`src/rtl/dlx_fetch_pkg.sv`:
```
// Shared types for the DLX instruction fetch controller.
//   fetch_state_t     : controller states
//   line_t            : one double-word ROM line {word base+1, word base}
//   WORD_SIZE_DEFAULT : default instruction width
package dlx_fetch_pkg;

  localparam int unsigned WORD_SIZE_DEFAULT = 32;

  typedef enum logic [1:0] {
    IDLE = 2'd0,
    RESP = 2'd1,
    REQ  = 2'd2,
    DROP = 2'd3
  } fetch_state_t;

  typedef logic [2*WORD_SIZE_DEFAULT-1:0] line_t;

endpackage

```
`src/rtl/fetch_line_buf.sv`:
```
// One-line instruction buffer: tag, valid bit, line register and word select.
//   i_load/i_load_tag/i_load_line : capture a ROM line under its base index
//   i_flush                       : invalidate (wins over load)
//   i_lookup                      : word index being requested
//   o_hit_c/o_word_c              : combinational hit flag and selected word
module fetch_line_buf #(
  parameter int unsigned WORD_SIZE = 32,
  parameter int unsigned IDX_W     = 30
) (
  input  logic                   clk,
  input  logic                   rst,
  input  logic                   i_load,
  input  logic                   i_flush,
  input  logic [IDX_W-1:0]       i_load_tag,
  input  logic [2*WORD_SIZE-1:0] i_load_line,
  input  logic [IDX_W-1:0]       i_lookup,
  output logic                   o_hit_c,
  output logic [WORD_SIZE-1:0]   o_word_c
);

  logic                   r_valid;
  logic [IDX_W-1:0]       r_tag;
  logic [2*WORD_SIZE-1:0] r_line;
  logic [IDX_W-1:0]       w_lookup_base;

  // Line storage; flush only clears valid, stale data is harmless.
  always_ff @(posedge clk or posedge rst) begin
    if (rst) begin
      r_valid <= 1'b0;
      r_tag   <= '0;
      r_line  <= '0;
    end else if (i_flush) begin
      r_valid <= 1'b0;
    end else if (i_load) begin
      r_valid <= 1'b1;
      r_tag   <= i_load_tag;
      r_line  <= i_load_line;
    end
  end

  assign w_lookup_base = {i_lookup[IDX_W-1:1], 1'b0};
  assign o_hit_c       = r_valid && (r_tag == w_lookup_base);
  assign o_word_c      = i_lookup[0] ? r_line[2*WORD_SIZE-1:WORD_SIZE] : r_line[WORD_SIZE-1:0];

endmodule

```
`src/rtl/irom_fetch_ctrl.sv`:
```
// Fetch-stage sequencer for the DLX instruction ROM.
// Turns word requests into double-word line reads, serves the sibling word
// from a one-line buffer, follows the ROM ENABLE/DATA_READY handshake and
// reports misaligned, out-of-range and timed-out fetches via cpu_err.
//   cpu_req/cpu_addr/cpu_flush : fetch-stage request side
//   cpu_ready/cpu_instr/cpu_err: registered response pulse
//   busy                       : controller not in IDLE
//   rom_*                      : instruction ROM interface
module irom_fetch_ctrl
  import dlx_fetch_pkg::*;
#(
  parameter int unsigned WORD_SIZE      = WORD_SIZE_DEFAULT,
  parameter int unsigned ENTRIES        = 128,
  parameter int unsigned TIMEOUT_CYCLES = 16,
  parameter int unsigned ADDR_W         = 32
) (
  input  logic                   clk,
  input  logic                   rst,
  input  logic                   cpu_req,
  input  logic [ADDR_W-1:0]      cpu_addr,
  input  logic                   cpu_flush,
  output logic                   cpu_ready,
  output logic [WORD_SIZE-1:0]   cpu_instr,
  output logic                   cpu_err,
  output logic                   busy,
  output logic [WORD_SIZE-1:0]   rom_address,
  output logic                   rom_enable,
  input  logic                   rom_data_ready,
  input  logic [2*WORD_SIZE-1:0] rom_data
);

  localparam int unsigned IDX_W = ADDR_W - 2;
  localparam int unsigned WD_W  = (TIMEOUT_CYCLES > 2) ? $clog2(TIMEOUT_CYCLES) : 1;

  fetch_state_t           r_state, w_state_nxt;
  logic                   r_cpu_ready, w_cpu_ready_nxt;
  logic [WORD_SIZE-1:0]   r_cpu_instr, w_cpu_instr_nxt;
  logic                   r_cpu_err, w_cpu_err_nxt;
  logic                   r_busy, w_busy_nxt;
  logic [WORD_SIZE-1:0]   r_rom_address, w_rom_address_nxt;
  logic                   r_rom_enable, w_rom_enable_nxt;
  logic [WD_W-1:0]        r_wd, w_wd_nxt;
  logic [IDX_W-1:0]       r_base, w_base_nxt;
  logic                   r_sel, w_sel_nxt;

  logic [IDX_W-1:0]       w_word;
  logic [IDX_W-1:0]       w_base;
  logic [IDX_W:0]         w_base_p1;
  logic                   w_misalign;
  logic                   w_oor;
  logic                   w_hit;
  logic [WORD_SIZE-1:0]   w_buf_word;
  logic                   w_buf_load;
  logic                   w_buf_clr;

  // Address decode of the incoming request.
  assign w_word     = cpu_addr[ADDR_W-1:2];
  assign w_base     = {w_word[IDX_W-1:1], 1'b0};
  assign w_base_p1  = {1'b0, w_base} + (IDX_W+1)'(1);
  assign w_misalign = (cpu_addr[1:0] != 2'b00);
  assign w_oor      = (w_base_p1 >= (IDX_W+1)'(ENTRIES));

  fetch_line_buf #(
    .WORD_SIZE (WORD_SIZE),
    .IDX_W     (IDX_W)
  ) u_line_buf (
    .clk         (clk),
    .rst         (rst),
    .i_load      (w_buf_load),
    .i_flush     (w_buf_clr),
    .i_load_tag  (r_base),
    .i_load_line (rom_data),
    .i_lookup    (w_word),
    .o_hit_c     (w_hit),
    .o_word_c    (w_buf_word)
  );

  // State and registered outputs.
  always_ff @(posedge clk or posedge rst) begin
    if (rst) begin
      r_state       <= IDLE;
      r_cpu_ready   <= 1'b0;
      r_cpu_instr   <= '0;
      r_cpu_err     <= 1'b0;
      r_busy        <= 1'b0;
      r_rom_address <= '0;
      r_rom_enable  <= 1'b0;
      r_wd          <= '0;
      r_base        <= '0;
      r_sel         <= 1'b0;
    end else begin
      r_state       <= w_state_nxt;
      r_cpu_ready   <= w_cpu_ready_nxt;
      r_cpu_instr   <= w_cpu_instr_nxt;
      r_cpu_err     <= w_cpu_err_nxt;
      r_busy        <= w_busy_nxt;
      r_rom_address <= w_rom_address_nxt;
      r_rom_enable  <= w_rom_enable_nxt;
      r_wd          <= w_wd_nxt;
      r_base        <= w_base_nxt;
      r_sel         <= w_sel_nxt;
    end
  end

  // Next-state and output decode.  Because cpu_ready is registered, a flush
  // seen when a response would be scheduled cancels that response.
  always_comb begin
    w_state_nxt       = r_state;
    w_cpu_ready_nxt   = 1'b0;
    w_cpu_err_nxt     = 1'b0;
    w_cpu_instr_nxt   = r_cpu_instr;
    w_rom_address_nxt = r_rom_address;
    w_rom_enable_nxt  = r_rom_enable;
    w_wd_nxt          = r_wd;
    w_base_nxt        = r_base;
    w_sel_nxt         = r_sel;
    w_buf_load        = 1'b0;
    w_buf_clr         = cpu_flush;

    unique case (r_state)
      IDLE: begin
        if (!cpu_flush && cpu_req) begin
          if (w_misalign || w_oor) begin
            w_state_nxt     = RESP;
            w_cpu_ready_nxt = 1'b1;
            w_cpu_err_nxt   = 1'b1;
          end else if (w_hit) begin
            w_state_nxt     = RESP;
            w_cpu_ready_nxt = 1'b1;
            w_cpu_instr_nxt = w_buf_word;
          end else begin
            w_state_nxt       = REQ;
            w_rom_enable_nxt  = 1'b1;
            w_rom_address_nxt = WORD_SIZE'(w_base);
            w_wd_nxt          = '0;
            w_base_nxt        = w_base;
            w_sel_nxt         = w_word[0];
          end
        end
      end
      RESP: begin
        w_state_nxt = IDLE;
      end
      REQ: begin
        if (cpu_flush) begin
          w_state_nxt      = DROP;
          w_rom_enable_nxt = 1'b0;
        end else if (rom_data_ready) begin
          w_state_nxt      = DROP;
          w_rom_enable_nxt = 1'b0;
          w_buf_load       = 1'b1;
          w_cpu_ready_nxt  = 1'b1;
          w_cpu_instr_nxt  = r_sel ? rom_data[2*WORD_SIZE-1:WORD_SIZE] : rom_data[WORD_SIZE-1:0];
        end else if (r_wd == WD_W'(TIMEOUT_CYCLES - 1)) begin
          w_state_nxt      = DROP;
          w_rom_enable_nxt = 1'b0;
          w_cpu_ready_nxt  = 1'b1;
          w_cpu_err_nxt    = 1'b1;
          w_buf_clr        = 1'b1;
        end else begin
          w_wd_nxt = r_wd + WD_W'(1);
        end
      end
      DROP: begin
        // Wait for the ROM to release DATA_READY; any data here is stale.
        w_rom_enable_nxt = 1'b0;
        if (!rom_data_ready) begin
          w_state_nxt = IDLE;
        end
      end
      default: begin
        w_state_nxt = IDLE;
      end
    endcase

    w_busy_nxt = (w_state_nxt != IDLE);
  end

  assign cpu_ready   = r_cpu_ready;
  assign cpu_instr   = r_cpu_instr;
  assign cpu_err     = r_cpu_err;
  assign busy        = r_busy;
  assign rom_address = r_rom_address;
  assign rom_enable  = r_rom_enable;

endmodule

```
`config.mk`:
```
export PLATFORM = ihp-sg13g2
export DESIGN_NAME = irom_fetch_ctrl
export DESIGN_NICKNAME = d
export VERILOG_FILES = /design/src/rtl/dlx_fetch_pkg.sv /design/src/rtl/fetch_line_buf.sv /design/src/rtl/irom_fetch_ctrl.sv
export SDC_FILE = /design/constraint.sdc
export NUM_CORES = 1
export LEC_CHECK = 0
export BUFFER_PORTS_ARGS = -buffer_cell sg13g2_buf_4
export CAP_MARGIN = 20
export CORE_ASPECT_RATIO = 1.25
export CORE_MARGIN = 20
export CORE_UTILIZATION = 55
export DETAILED_ROUTE_END_ITERATION = 7
export PLACE_DENSITY_LB_ADDON = 0.1
export RECOVER_POWER = 100
export SYNTH_ARGS = -nofsm -noshare
export SYNTH_HDL_FRONTEND = slang
export SYNTH_HIERARCHICAL = 1
export SYNTH_SLANG_ARGS = --single-unit
export TNS_END_PERCENT = 100
```
`constraint.sdc`:
```
create_clock -name clk -period 2.8 [get_ports clk]
set_input_delay 0.28 -clock clk [delete_from_list [all_inputs] [get_ports clk]]
set_output_delay 0.28 -clock clk [all_outputs]
set_load 0.005 [all_outputs]
```
# Word level (Yosys, flattened, before mapping)

Index checks and enable logic that the tools add are counted.

Register bits after elaboration: 166
Word-level logic and storage cells: 96

Multiplexer cells: 49
Reduce and logical (&&, ||, !) cells: 15
Equal/unequal tests: 14
Add/subtract/negate cells: 2
$lt $le $gt $ge: 1
Bitwise operators: 3

Operator list:

| cell                                                                                 | count |
|---|---|
| 32-bit two-way mux                                                                   | 7 |
| 32-bit one-hot mux with 2 select lines                                               | 1 |
| 30-bit by 1-bit adder with 31-bit output, second input constant                      | 1 |
| 31-bit by 8-bit greater-or-equal comparator with 1-bit output, second input constant | 1 |
| 29-bit == test                                                                       | 1 |
| 4-bit two-way mux                                                                    | 6 |
| 1-bit two-way mux                                                                    | 23 |
| 2-bit two-way mux                                                                    | 7 |
| 2-bit inequality test, second input constant                                         | 7 |
| 2-bit one-hot mux with 4 select lines                                                | 1 |
| 4-bit one-hot mux with 2 select lines                                                | 1 |
| 2-bit nonzero test                                                                   | 4 |
| 7-bit AND reduction                                                                  | 1 |
| 6-bit AND reduction                                                                  | 1 |
| 5-bit AND reduction                                                                  | 1 |
| 4-bit by 1-bit adder with 4-bit output, second input constant                        | 1 |
| 2-bit == test, second input constant                                                 | 2 |
| 4-bit == test, second input constant                                                 | 1 |
| 4-bit inequality test, second input constant                                         | 1 |
| 1-bit one-hot mux with 2 select lines                                                | 2 |
| 4-bit AND reduction                                                                  | 1 |
| 1-bit inverter                                                                       | 3 |
| 1-bit one-hot mux with 3 select lines                                                | 1 |
| 3-bit nonzero test                                                                   | 1 |
| 7 further kinds                                                                      | 8 |

# Logic depth before layout (Yosys ltp)

Gate-level depths: netlist (run 1).

Depth in word-level cells: 7
Depth in mapped cells: 11
Mapped depth without buffers: 8

# Cells and area by module

Netlist (run 1), hierarchy kept.

Modules (own cells, without submodules):

| module          | instances | area each (um^2) | cells each | seq. area each (um^2) |
|---|---|---|---|---|
| fetch_line_buf  | 1         | 7,758.4          | 281        | 4,653.9 |
| irom_fetch_ctrl | 1         | 6,520.9          | 353        | 3,527.2 |

# Least setup slack after synthesis (run 1)

OpenSTA, ideal clock, no wires.

Path type: in2reg
Start point: input port cpu_addr[21]
End point: register r_cpu_instr[0] (netlist: cpu_instr[0])
Path buffers: 2
Setup slack: 1.243 ns
Cell stages on the path: 10
Required time: 2.682 ns
Arrival time: 1.439 ns
Cells stage by stage: xor2_1 nor4_1 nand4_1 nor4_2 nand3b_1 nor4_2 o21ai_1 buf_4 buf_16 mux2_1

Elaborated cells on any way between the ends: 8

RTL lines:

| what                                                       | line                  | RTL |
|---|---|---|
| from (decl)                                                | irom_fetch_ctrl.sv:20 | `input logic [ADDR_W-1:0] cpu_addr,` |
| 29-bit == test                                             | fetch_line_buf.sv:42  | `assign o_hit_c = r_valid && (r_tag == w_lookup_base);` |
| 1-bit logical AND                                          | fetch_line_buf.sv:42  |  |
| net w_hit                                                  | irom_fetch_ctrl.sv:51 | `logic w_hit;` |
| 2-bit by 1-bit inequality test with 1-bit output (no line) | n/a                   |  |
| 6-bit AND reduction (no line)                              | n/a                   |  |
| to (signal assigned)                                       | irom_fetch_ctrl.sv:94 | `r_cpu_instr <= w_cpu_instr_nxt;` |
| to (decl)                                                  | irom_fetch_ctrl.sv:37 | `logic [WORD_SIZE-1:0] r_cpu_instr, w_cpu_instr_nxt;` |

The timed path passes the listed nets, and every way through them passes these cells.
A chain may end at the register's enable or synchronous reset.

# Final worst setup path (run 1)

Start point: register u_line_buf.r_tag[22]
End point: register r_cpu_instr[6] (netlist: cpu_instr[6])

Longest elaborated chain between the ends: 4

RTL lines:

| what                                                       | line                  | RTL |
|---|---|---|
| from (decl)                                                | fetch_line_buf.sv:22  | `logic [IDX_W-1:0] r_tag;` |
| from (signal assigned)                                     | fetch_line_buf.sv:36  | `r_tag <= i_load_tag;` |
| 29-bit == test                                             | fetch_line_buf.sv:42  |  |
| 1-bit logical AND                                          | fetch_line_buf.sv:42  |  |
| net w_hit                                                  | irom_fetch_ctrl.sv:51 |  |
| 2-bit by 1-bit inequality test with 1-bit output (no line) | n/a                   |  |
| 6-bit AND reduction (no line)                              | n/a                   |  |

The timed path passes the listed nets, and every way through them passes these cells.

==> impl_metrics.json, run 1 <==
{
  "grt_antenna_before_repair": 0,
  "clock-sinks": 167,
  "synth-compound-area-share_pct": 5.235,
  "slowest_stage": "nor4_1",
  "path_cells": "xor2_1 -> nor4_1 -> nand4_1 -> nor4_1 -> nand3b_1 -> nor4_1 -> o21ai_1 -> buf_1 -> mux2_1",
  "yosysTopAreaCellShare_pct": 57.29,
  "ios": 169,
  "drt_iter0_drc": 198,
  "crit_required_ns": 3.04,
  "antenna_cells": 0,
  "worstPathMaxFanout": 8,
  "final_max_slew_viol_count": 0,
  "rows": 46,
  "grt_max_degree": 17,
  "crit_top_cell": "nor4_1",
  "cts_tree": "done",
  "drv_cap": 0,
  "slowest_delay_ns": 0.36,
  "die_x_microns": 184.1,
  "post-route-min-period_ns": 2.244,
  "p_sw_share_pct": 14.48,
  "setup_viol": 0,
  "peakVddDrop_uv": 14200,
  "wire_per_inst_microns": 31.96,
  "relSlewSlack_pct": 75.65,
  "hold_viol": 0,
  "syn-cell-area_sq_mm": 0.01428,
  "synth.largest_area_cell": "dfrbpq_1",
  "numCtsBuffers": 49,
  "ant_nets": 0,
  "post-cts-setup-buffer-count": 0,
  "critical_path_class": "flip-flop to flip-flop",
  "worstPathArrival_ns": 2.49,
  "drive_gt1_share_pct": 16.95,
  "synth_seq_cells": 167,
  "cts_root_buf": "buf_8",
  "numPortBuffers": 165,
  "finalClockSkew_ns": 0.004569,
  "ctsResizeCount": 0,
  "clkLatencyLatePin_ns": 0.36,
  "clock_path_buffers": 3,
  "pwr-share-seq_pct": 54.9,
  "pwr-share-comb_pct": 3.3,
  "endpoint_kind": "flip-flop",
  "tightest_slew_ns": 0.6106,
  "startpoint_type": "flip-flop",
  "p_int_w": 0.005027,
  "wl_metal3_microns": 12670,
  "firstDrtPassIters": 4,
  "gp_congestion": 0.5895,
  "wl_metal4_microns": 644,
  "p_sw_w": 0.0008509,
  "htreeDepth": 5,
  "dieHeight_microns": 220.1,
  "fmaxAchievable_mhz": 445.6,
  "drv_fanout": 1,
  "final_area_sq_mm": 0.01820,
  "synthTopCellsByArea": "dfrbpq_1, mux2_1, a21oi_1, nor2b_1, xor2_1",
  "fin_nets": 993,
  "routed_wl_microns": 28670,
  "path_delay_family": "simple AND/OR/NAND/NOR gates",
  "synth_xor_area_share_pct": 2.948,
  "grt_pass1_vias": 6041,
  "synth-simple-area-share_pct": 9.365,
  "powerDensity_mw_per_mm2": 323.0,
  "outcome": "finished, violations left",
  "synth_comb_area_leader": "multiplexers",
  "grt_usage_pct": 9.579,
  "synth_cells": 634,
  "taps": 0,
  "p_total_w": 0.005878,
  "postLayoutCoreUtil_pct": 72.93,
  "cp_num_buf_inv": 1,
  "synth.avg_cell_area_sq_um": 22.52,
  "synth_cell_types": 32,
  "vias_per_cell": 6.108,
  "grt_pass1_wl_microns": 43830,
  "overflow": 0,
  "period_share_pct": 80.14,
  "violations": "max-fanout violations",
  "num_vias": 5479,
  "p_leak_nw": 572.2,
  "clock_power_share_pct": 41.9,
  "hold_class": "primary input to flip-flop",
  "die_area_sq_mm": 0.04053,
  "area_growth_pct": 27.46,
  "synthMuxAreaShare_pct": 20.85,
  "metal2_length_microns": 15360,
  "dp_hpwl_microns": 22650,
  "rsz0062_at_grt": "false",
  "path_clk_slew_ns": 0.02,
  "hold_buffers": 0,
  "fin_setup_tns_ns": 0,
  "start_util_pct": 57.22,
  "drc": 0,
  "core_area_sq_mm": 0.02496,
  "ys_seq_area_share_pct": 57.29,
  "yosys_warnings": 4,
  "dpl_cell_area_sq_mm": 0.01672
}
## metrics by stage
| step | hold slack [ns] | instances | setup WS [ns] |
|---|---|---|---|
| finish | 0.06928 | 897 | 0.5560 |
| global route | 0.06122 | 897 | 0.2981 |
| CTS | 0.06531 | 897 | 0.6311 |
| detailed placement | 0.2833 | 841 | 0.4945 |
| global placement | 0.2836 | 841 | 0.6054 |
| floorplan | 0.2750 | 637 | 0.6739 |
## Yosys cell counts (all sizes together)
master	instances
tielo	1
and4	1
nand2	7
a21oi	68
nand3b	2
nor4	13
a22oi	1
dfrbpq	167
xnor2	9
inv	10
or4	2
or2	2
nor2b	57
nor3	3
a21o	3
o21ai	9
xor2	20
nand2b	5
and2	2
mux2	164
nand4	7
nand3	1
nor2	39
buf	40
or3	1
## routing by layer
metal | GRT usage [%] | share of wire, % | vias to the layer above
Metal5 | 0 | 0 | -
Metal4 | 0.1001 | 2.2 | 0
Metal3 | 14.82 | 44 | 98
Metal2 | 24.50 | 54 | 2508
Metal1 | - | - | 2873
## final timing paths
check	startpoint	endpoint	slack (ns)	cells past startpoint
min reg2reg	rom_address[8]	rom_address[8]	0.29	1
min	cpu_flush	cpu_err	0.07	2
max in group asynchronous	rst	rom_address[2]	1.60	5
min in group asynchronous	rst	u_line_buf/r_tag[29]	0.42	2
max	u_line_buf/r_tag[22]	cpu_instr[6]	0.56	9
max reg2reg	u_line_buf/r_tag[22]	cpu_instr[6]	0.56	9
## placed cells by master, fill, tap and decap left out, drive strengths merged
master       Yosys  routed
buf             40     229
dfrbpq         167     167
mux2           164     164
a21oi           68      68
dlygate4sd2      0      64
nor2b           57      57
nor2            39      39
xor2            20      20
inv             10      17
nor4            13      13
o21ai            9       9
xnor2            9       9
nand4            7       7
nand2            7       7
nand2b           5       5
tielo            1       4
nor3             3       3
a21o             3       3
nand3b           2       2
or4              2       2
and2             2       2
or2              2       2
or3              1       1
and4             1       1
nand3            1       1
a22oi            1       1
## flip-flops by register name (all words and copies together), names as in the netlist
name,flops
u_line_buf/r_line,64
cpu_instr,32
u_line_buf/r_tag,30
rom_address,29
r_wd,4
r_state,2
busy,1
cpu_err,1
cpu_ready,1
r_sel,1
rom_enable,1
u_line_buf/r_valid,1
## power groups by stage
stage | Sequential (W) | Combinational (W) | Clock (W)
6_report | 0.00322 | 0.000191 | 0.00246
5_1_grt | 0.00322 | 0.000208 | 0.00258
4_1_cts | 0.00322 | 0.000195 | 0.00248
3_5_place_dp | 0.00325 | 0.000193 | 0
3_3_place_gp | 0.00325 | 0.000189 | 0
2_1_floorplan | 0.00326 | 0.0000703 | 0
## worst register-to-register path, delay by kind of cell, from the launching register on
family                 cells  stage delay (ns)
flip-flops                 1             0.18
XOR/XNOR                   1             0.11
buffers and inverters      1             0.25
multiplexers               1             0.18
AND/OR/NAND/NOR            5             1.09
AO/OA/AOI/OAI              1             0.29
## kinds of logic after synthesis
logic type | after synthesis
AOI/OAI and AO/OA | 81
xor gates and xnor gates | 29
buffers and inverters | 50
DFF | 167
muxes | 164
other | 1
and+or+nand+nor | 142
## final cells by class
class / count / area, sq um
Timing Repair Buffer: 244 / 2954
Clock buffer: 49 / 1504
Inverter: 10 / 54.43
Multi-Input combinational cell: 416 / 5440
Tie cell: 4 / 29.03
Clock inverter: 7 / 38.10
Fill cell: 1025 / 6755
Sequential cell: 167 / 8181
No activity file was read; power rests on OpenSTA's default activity.
==> run 2: changes to the inputs <==
--- a/config.mk
+++ b/config.mk
@@ -5,11 +5,12 @@
 export SDC_FILE = /design/constraint.sdc
 export NUM_CORES = 1
 export LEC_CHECK = 0
+export ABC_AREA = 1
 export BUFFER_PORTS_ARGS = -buffer_cell sg13g2_buf_4
 export CAP_MARGIN = 20
 export CORE_ASPECT_RATIO = 1.25
 export CORE_MARGIN = 20
-export CORE_UTILIZATION = 55
+export CORE_UTILIZATION = 51
 export DETAILED_ROUTE_END_ITERATION = 7
 export PLACE_DENSITY_LB_ADDON = 0.1
 export RECOVER_POWER = 100
==> constraint.sdc (replaced) <==
create_clock -name clk -period 2 [get_ports clk]
set_input_delay 0.2 -clock clk [delete_from_list [all_inputs] [get_ports clk]]
set_output_delay 0.2 -clock clk [all_outputs]
set_load 0.005 [all_outputs]
==> run 2 against run 1 <==
The flow still finishes with violations (max-fanout violations). Sequential share of layout area down 2.0 points. Clock power up 40%. Clock skew up 0.0020 ns. Critical path depth up 1. Sequential power up 42%. Highest routed layer unchanged. Via count up 17%. Critical path type unchanged.
==> impl_metrics.json, run 2 <==
{
  "largest_reg_flops": 64,
  "taps": 0,
  "period_share_pct": 86.23,
  "firstDrtPassIters": 4,
  "drc": 0,
  "use_metal3_pct": 14.05,
  "drt_iter0_drc": 304,
  "top_usage_layer": "Metal2",
  "die_x_microns": 193.3,
  "ant_nets": 0,
  "die_area_sq_mm": 0.04476,
  "numPortBuffers": 165,
  "postLayoutCoreUtil_pct": 67.35,
  "wire_per_inst_microns": 27.04,
  "endpoint_kind": "flip-flop",
  "clkLatencyLatePin_ns": 0.37,
  "syn-cell-area_sq_mm": 0.01498,
  "setup_viol": 0,
  "cp_num_buf_inv": 4,
  "synth_seq_cells": 167,
  "gr-usage-metal4_pct": 0.05840,
  "drive_gt1_share_pct": 13.74,
  "core_area_sq_mm": 0.02827,
  "fmaxAchievable_mhz": 579.8,
  "antenna_cells": 0,
  "violations": "max-fanout violations",
  "yosys_warnings": 4,
  "layout_common_cells": "nand2_1, dfrbpq_1, mux2_1",
  "p_leak_nw": 709.8,
  "powerDensity_mw_per_mm2": 438.4,
  "path_clk_slew_ns": 0.03,
  "path_cells": "nand2_1 -> inv_1 -> nand2_1 -> o21ai_1 -> nand2b_1 -> buf_4 -> buf_1 -> buf_1 -> nor2_1 -> a21oi_1",
  "start_util_pct": 52.97,
  "rsz0062_at_grt": "false",
  "grt_pass1_vias": 6738,
  "largest_register": "u_line_buf/r_line",
  "rows": 49,
  "grt_pass1_wl_microns": 46480,
  "synth_cell_types": 25,
  "drv_fanout": 1,
  "dpl_cell_area_sq_mm": 0.01749,
  "final_area_sq_mm": 0.01904,
  "num_vias": 6408,
  "area_growth_pct": 27.15,
  "slowest_delay_ns": 0.22,
  "ios": 169,
  "synth_commonest_cells": "nand2_1, dfrbpq_1, mux2_1",
  "fin_nets": 1231,
  "grt_use_metal2_pct": 23.28,
  "finalClockSkew_ns": 0.006615,
  "worstPathMaxFanout": 8,
  "vias_per_cell": 5.646,
  "dieHeight_microns": 231.6,
  "grt_usage_pct": 9.128,
  "slowest_stage": "dfrbpq_1",
  "cts_tree": "done",
  "routed_wl_microns": 30690,
  "synth-main-ff-cell": "dfrbpq_1",
  "synthTopCellsByArea": "dfrbpq_1, mux2_1, nand2_1, a21oi_1, inv_1",
  "synth_cells": 857,
  "drv_cap": 0,
  "path_delay_family": "buffers and inverters",
  "worstPathArrival_ns": 1.96,
  "dp_hpwl_microns": 24730,
  "tightest_slew_ns": 0.3070,
  "synth.most_common_cell": "nand2_1",
  "outcome": "finished, violations left",
  "critical_path_class": "flip-flop to flip-flop",
  "synth.avg_cell_area_sq_um": 17.47,
  "holdWs_ns": 0.02525,
  "synth.largest_area_cell": "dfrbpq_1",
  "clock-sinks": 167,
  "gp_congestion": 0.5449,
  "hold_class": "primary input to flip-flop",
  "ys_seq_area_share_pct": 54.63,
  "grt_antenna_before_repair": 0,
  "relSlewSlack_pct": 87.76,
  "crit_required_ns": 2.23,
  "htreeDepth": 5,
  "hold_viol": 0,
  "numCtsBuffers": 49,
  "layout_commonest_cell": "nand2_1",
  "yosysTopAreaCellShare_pct": 54.63,
  "clock_path_buffers": 3,
  "startpoint_type": "flip-flop",
  "ctsResizeCount": 0,
  "grt_max_degree": 17,
  "post-route-min-period_ns": 1.725,
  "peakVddDrop_uv": 4106,
  "overflow": 0,
  "cts_root_buf": "buf_8",
  "final_max_slew_viol_count": 0,
  "fin_setup_tns_ns": 0
}
run 2: layout make-up:
| type | instances | area (sq um) |
|---|---|---|
| inverters | 87 | 473.6 |
| clock buffers | 49 | 1504 |
| repair buffers | 268 | 3199 |
| tie cells | 4 | 29.03 |
| clock inverters | 7 | 38.10 |
| multi-input cells | 553 | 5617 |
| flip-flops and latches | 167 | 8181 |
| fillers | 1365 | 9230 |
run 2: cell families after synthesis:
logic type	after synthesis	synth area share, %
buf+inv	136	7.730
mux	106	12.84
other cells	1	0.04847
flops	167	54.63
simple gates	343	17.85
xor+xnor	6	0.5816
compound gates	98	6.317
run 2: repair_timing:
action,in CTS,in global routing
setup buffers,0,0
hold endpoints to repair,4,0
hold buffers,4,0
run 2: path summary, 6_finish.rpt:
path | start | endpoint | slack [ns] | cells past startpoint
max | r_state[1] | u_line_buf/r_line[30] | 0.28 | 10
min in group asynchronous | rst | rom_address[25] | 0.33 | 2
min reg2reg | cpu_instr[6] | cpu_instr[6] | 0.28 | 2
max in group asynchronous | rst | u_line_buf/r_line[63] | 0.89 | 5
max reg2reg | r_state[1] | u_line_buf/r_line[30] | 0.28 | 10
min | cpu_addr[5] | rom_address[3] | 0.03 | 3
run 2: where the power goes:
part	switching (W)	internal [W]
Clock	0.00107	0.00238
Combinational	0.000162	0.000176
Sequential	0.0000166	0.00454
run 2: worst min-delay path: stages:
cell,delay (ns)
buf_4,0.06
inv_1,0.04
o21ai_1,0.06
run 2: metrics by stage:
stage | power [W] | setup slack (ns) | std cells
floorplan | 0.004738 | 0.3377 | 860
global placement | 0.004930 | 0.3046 | 1075
detailed placement | 0.004933 | 0.2765 | 1075
CTS | 0.008387 | 0.3346 | 1135
global route | 0.008559 | 0.06086 | 1135
finish | 0.008349 | 0.2754 | 1135
run 2: metal layers:
metal   up-vias  wire length, microns
Metal4        0                   395
Metal1     3476                     -
Metal5        -                     0
Metal2     2855                 17070
Metal3       77                 13220
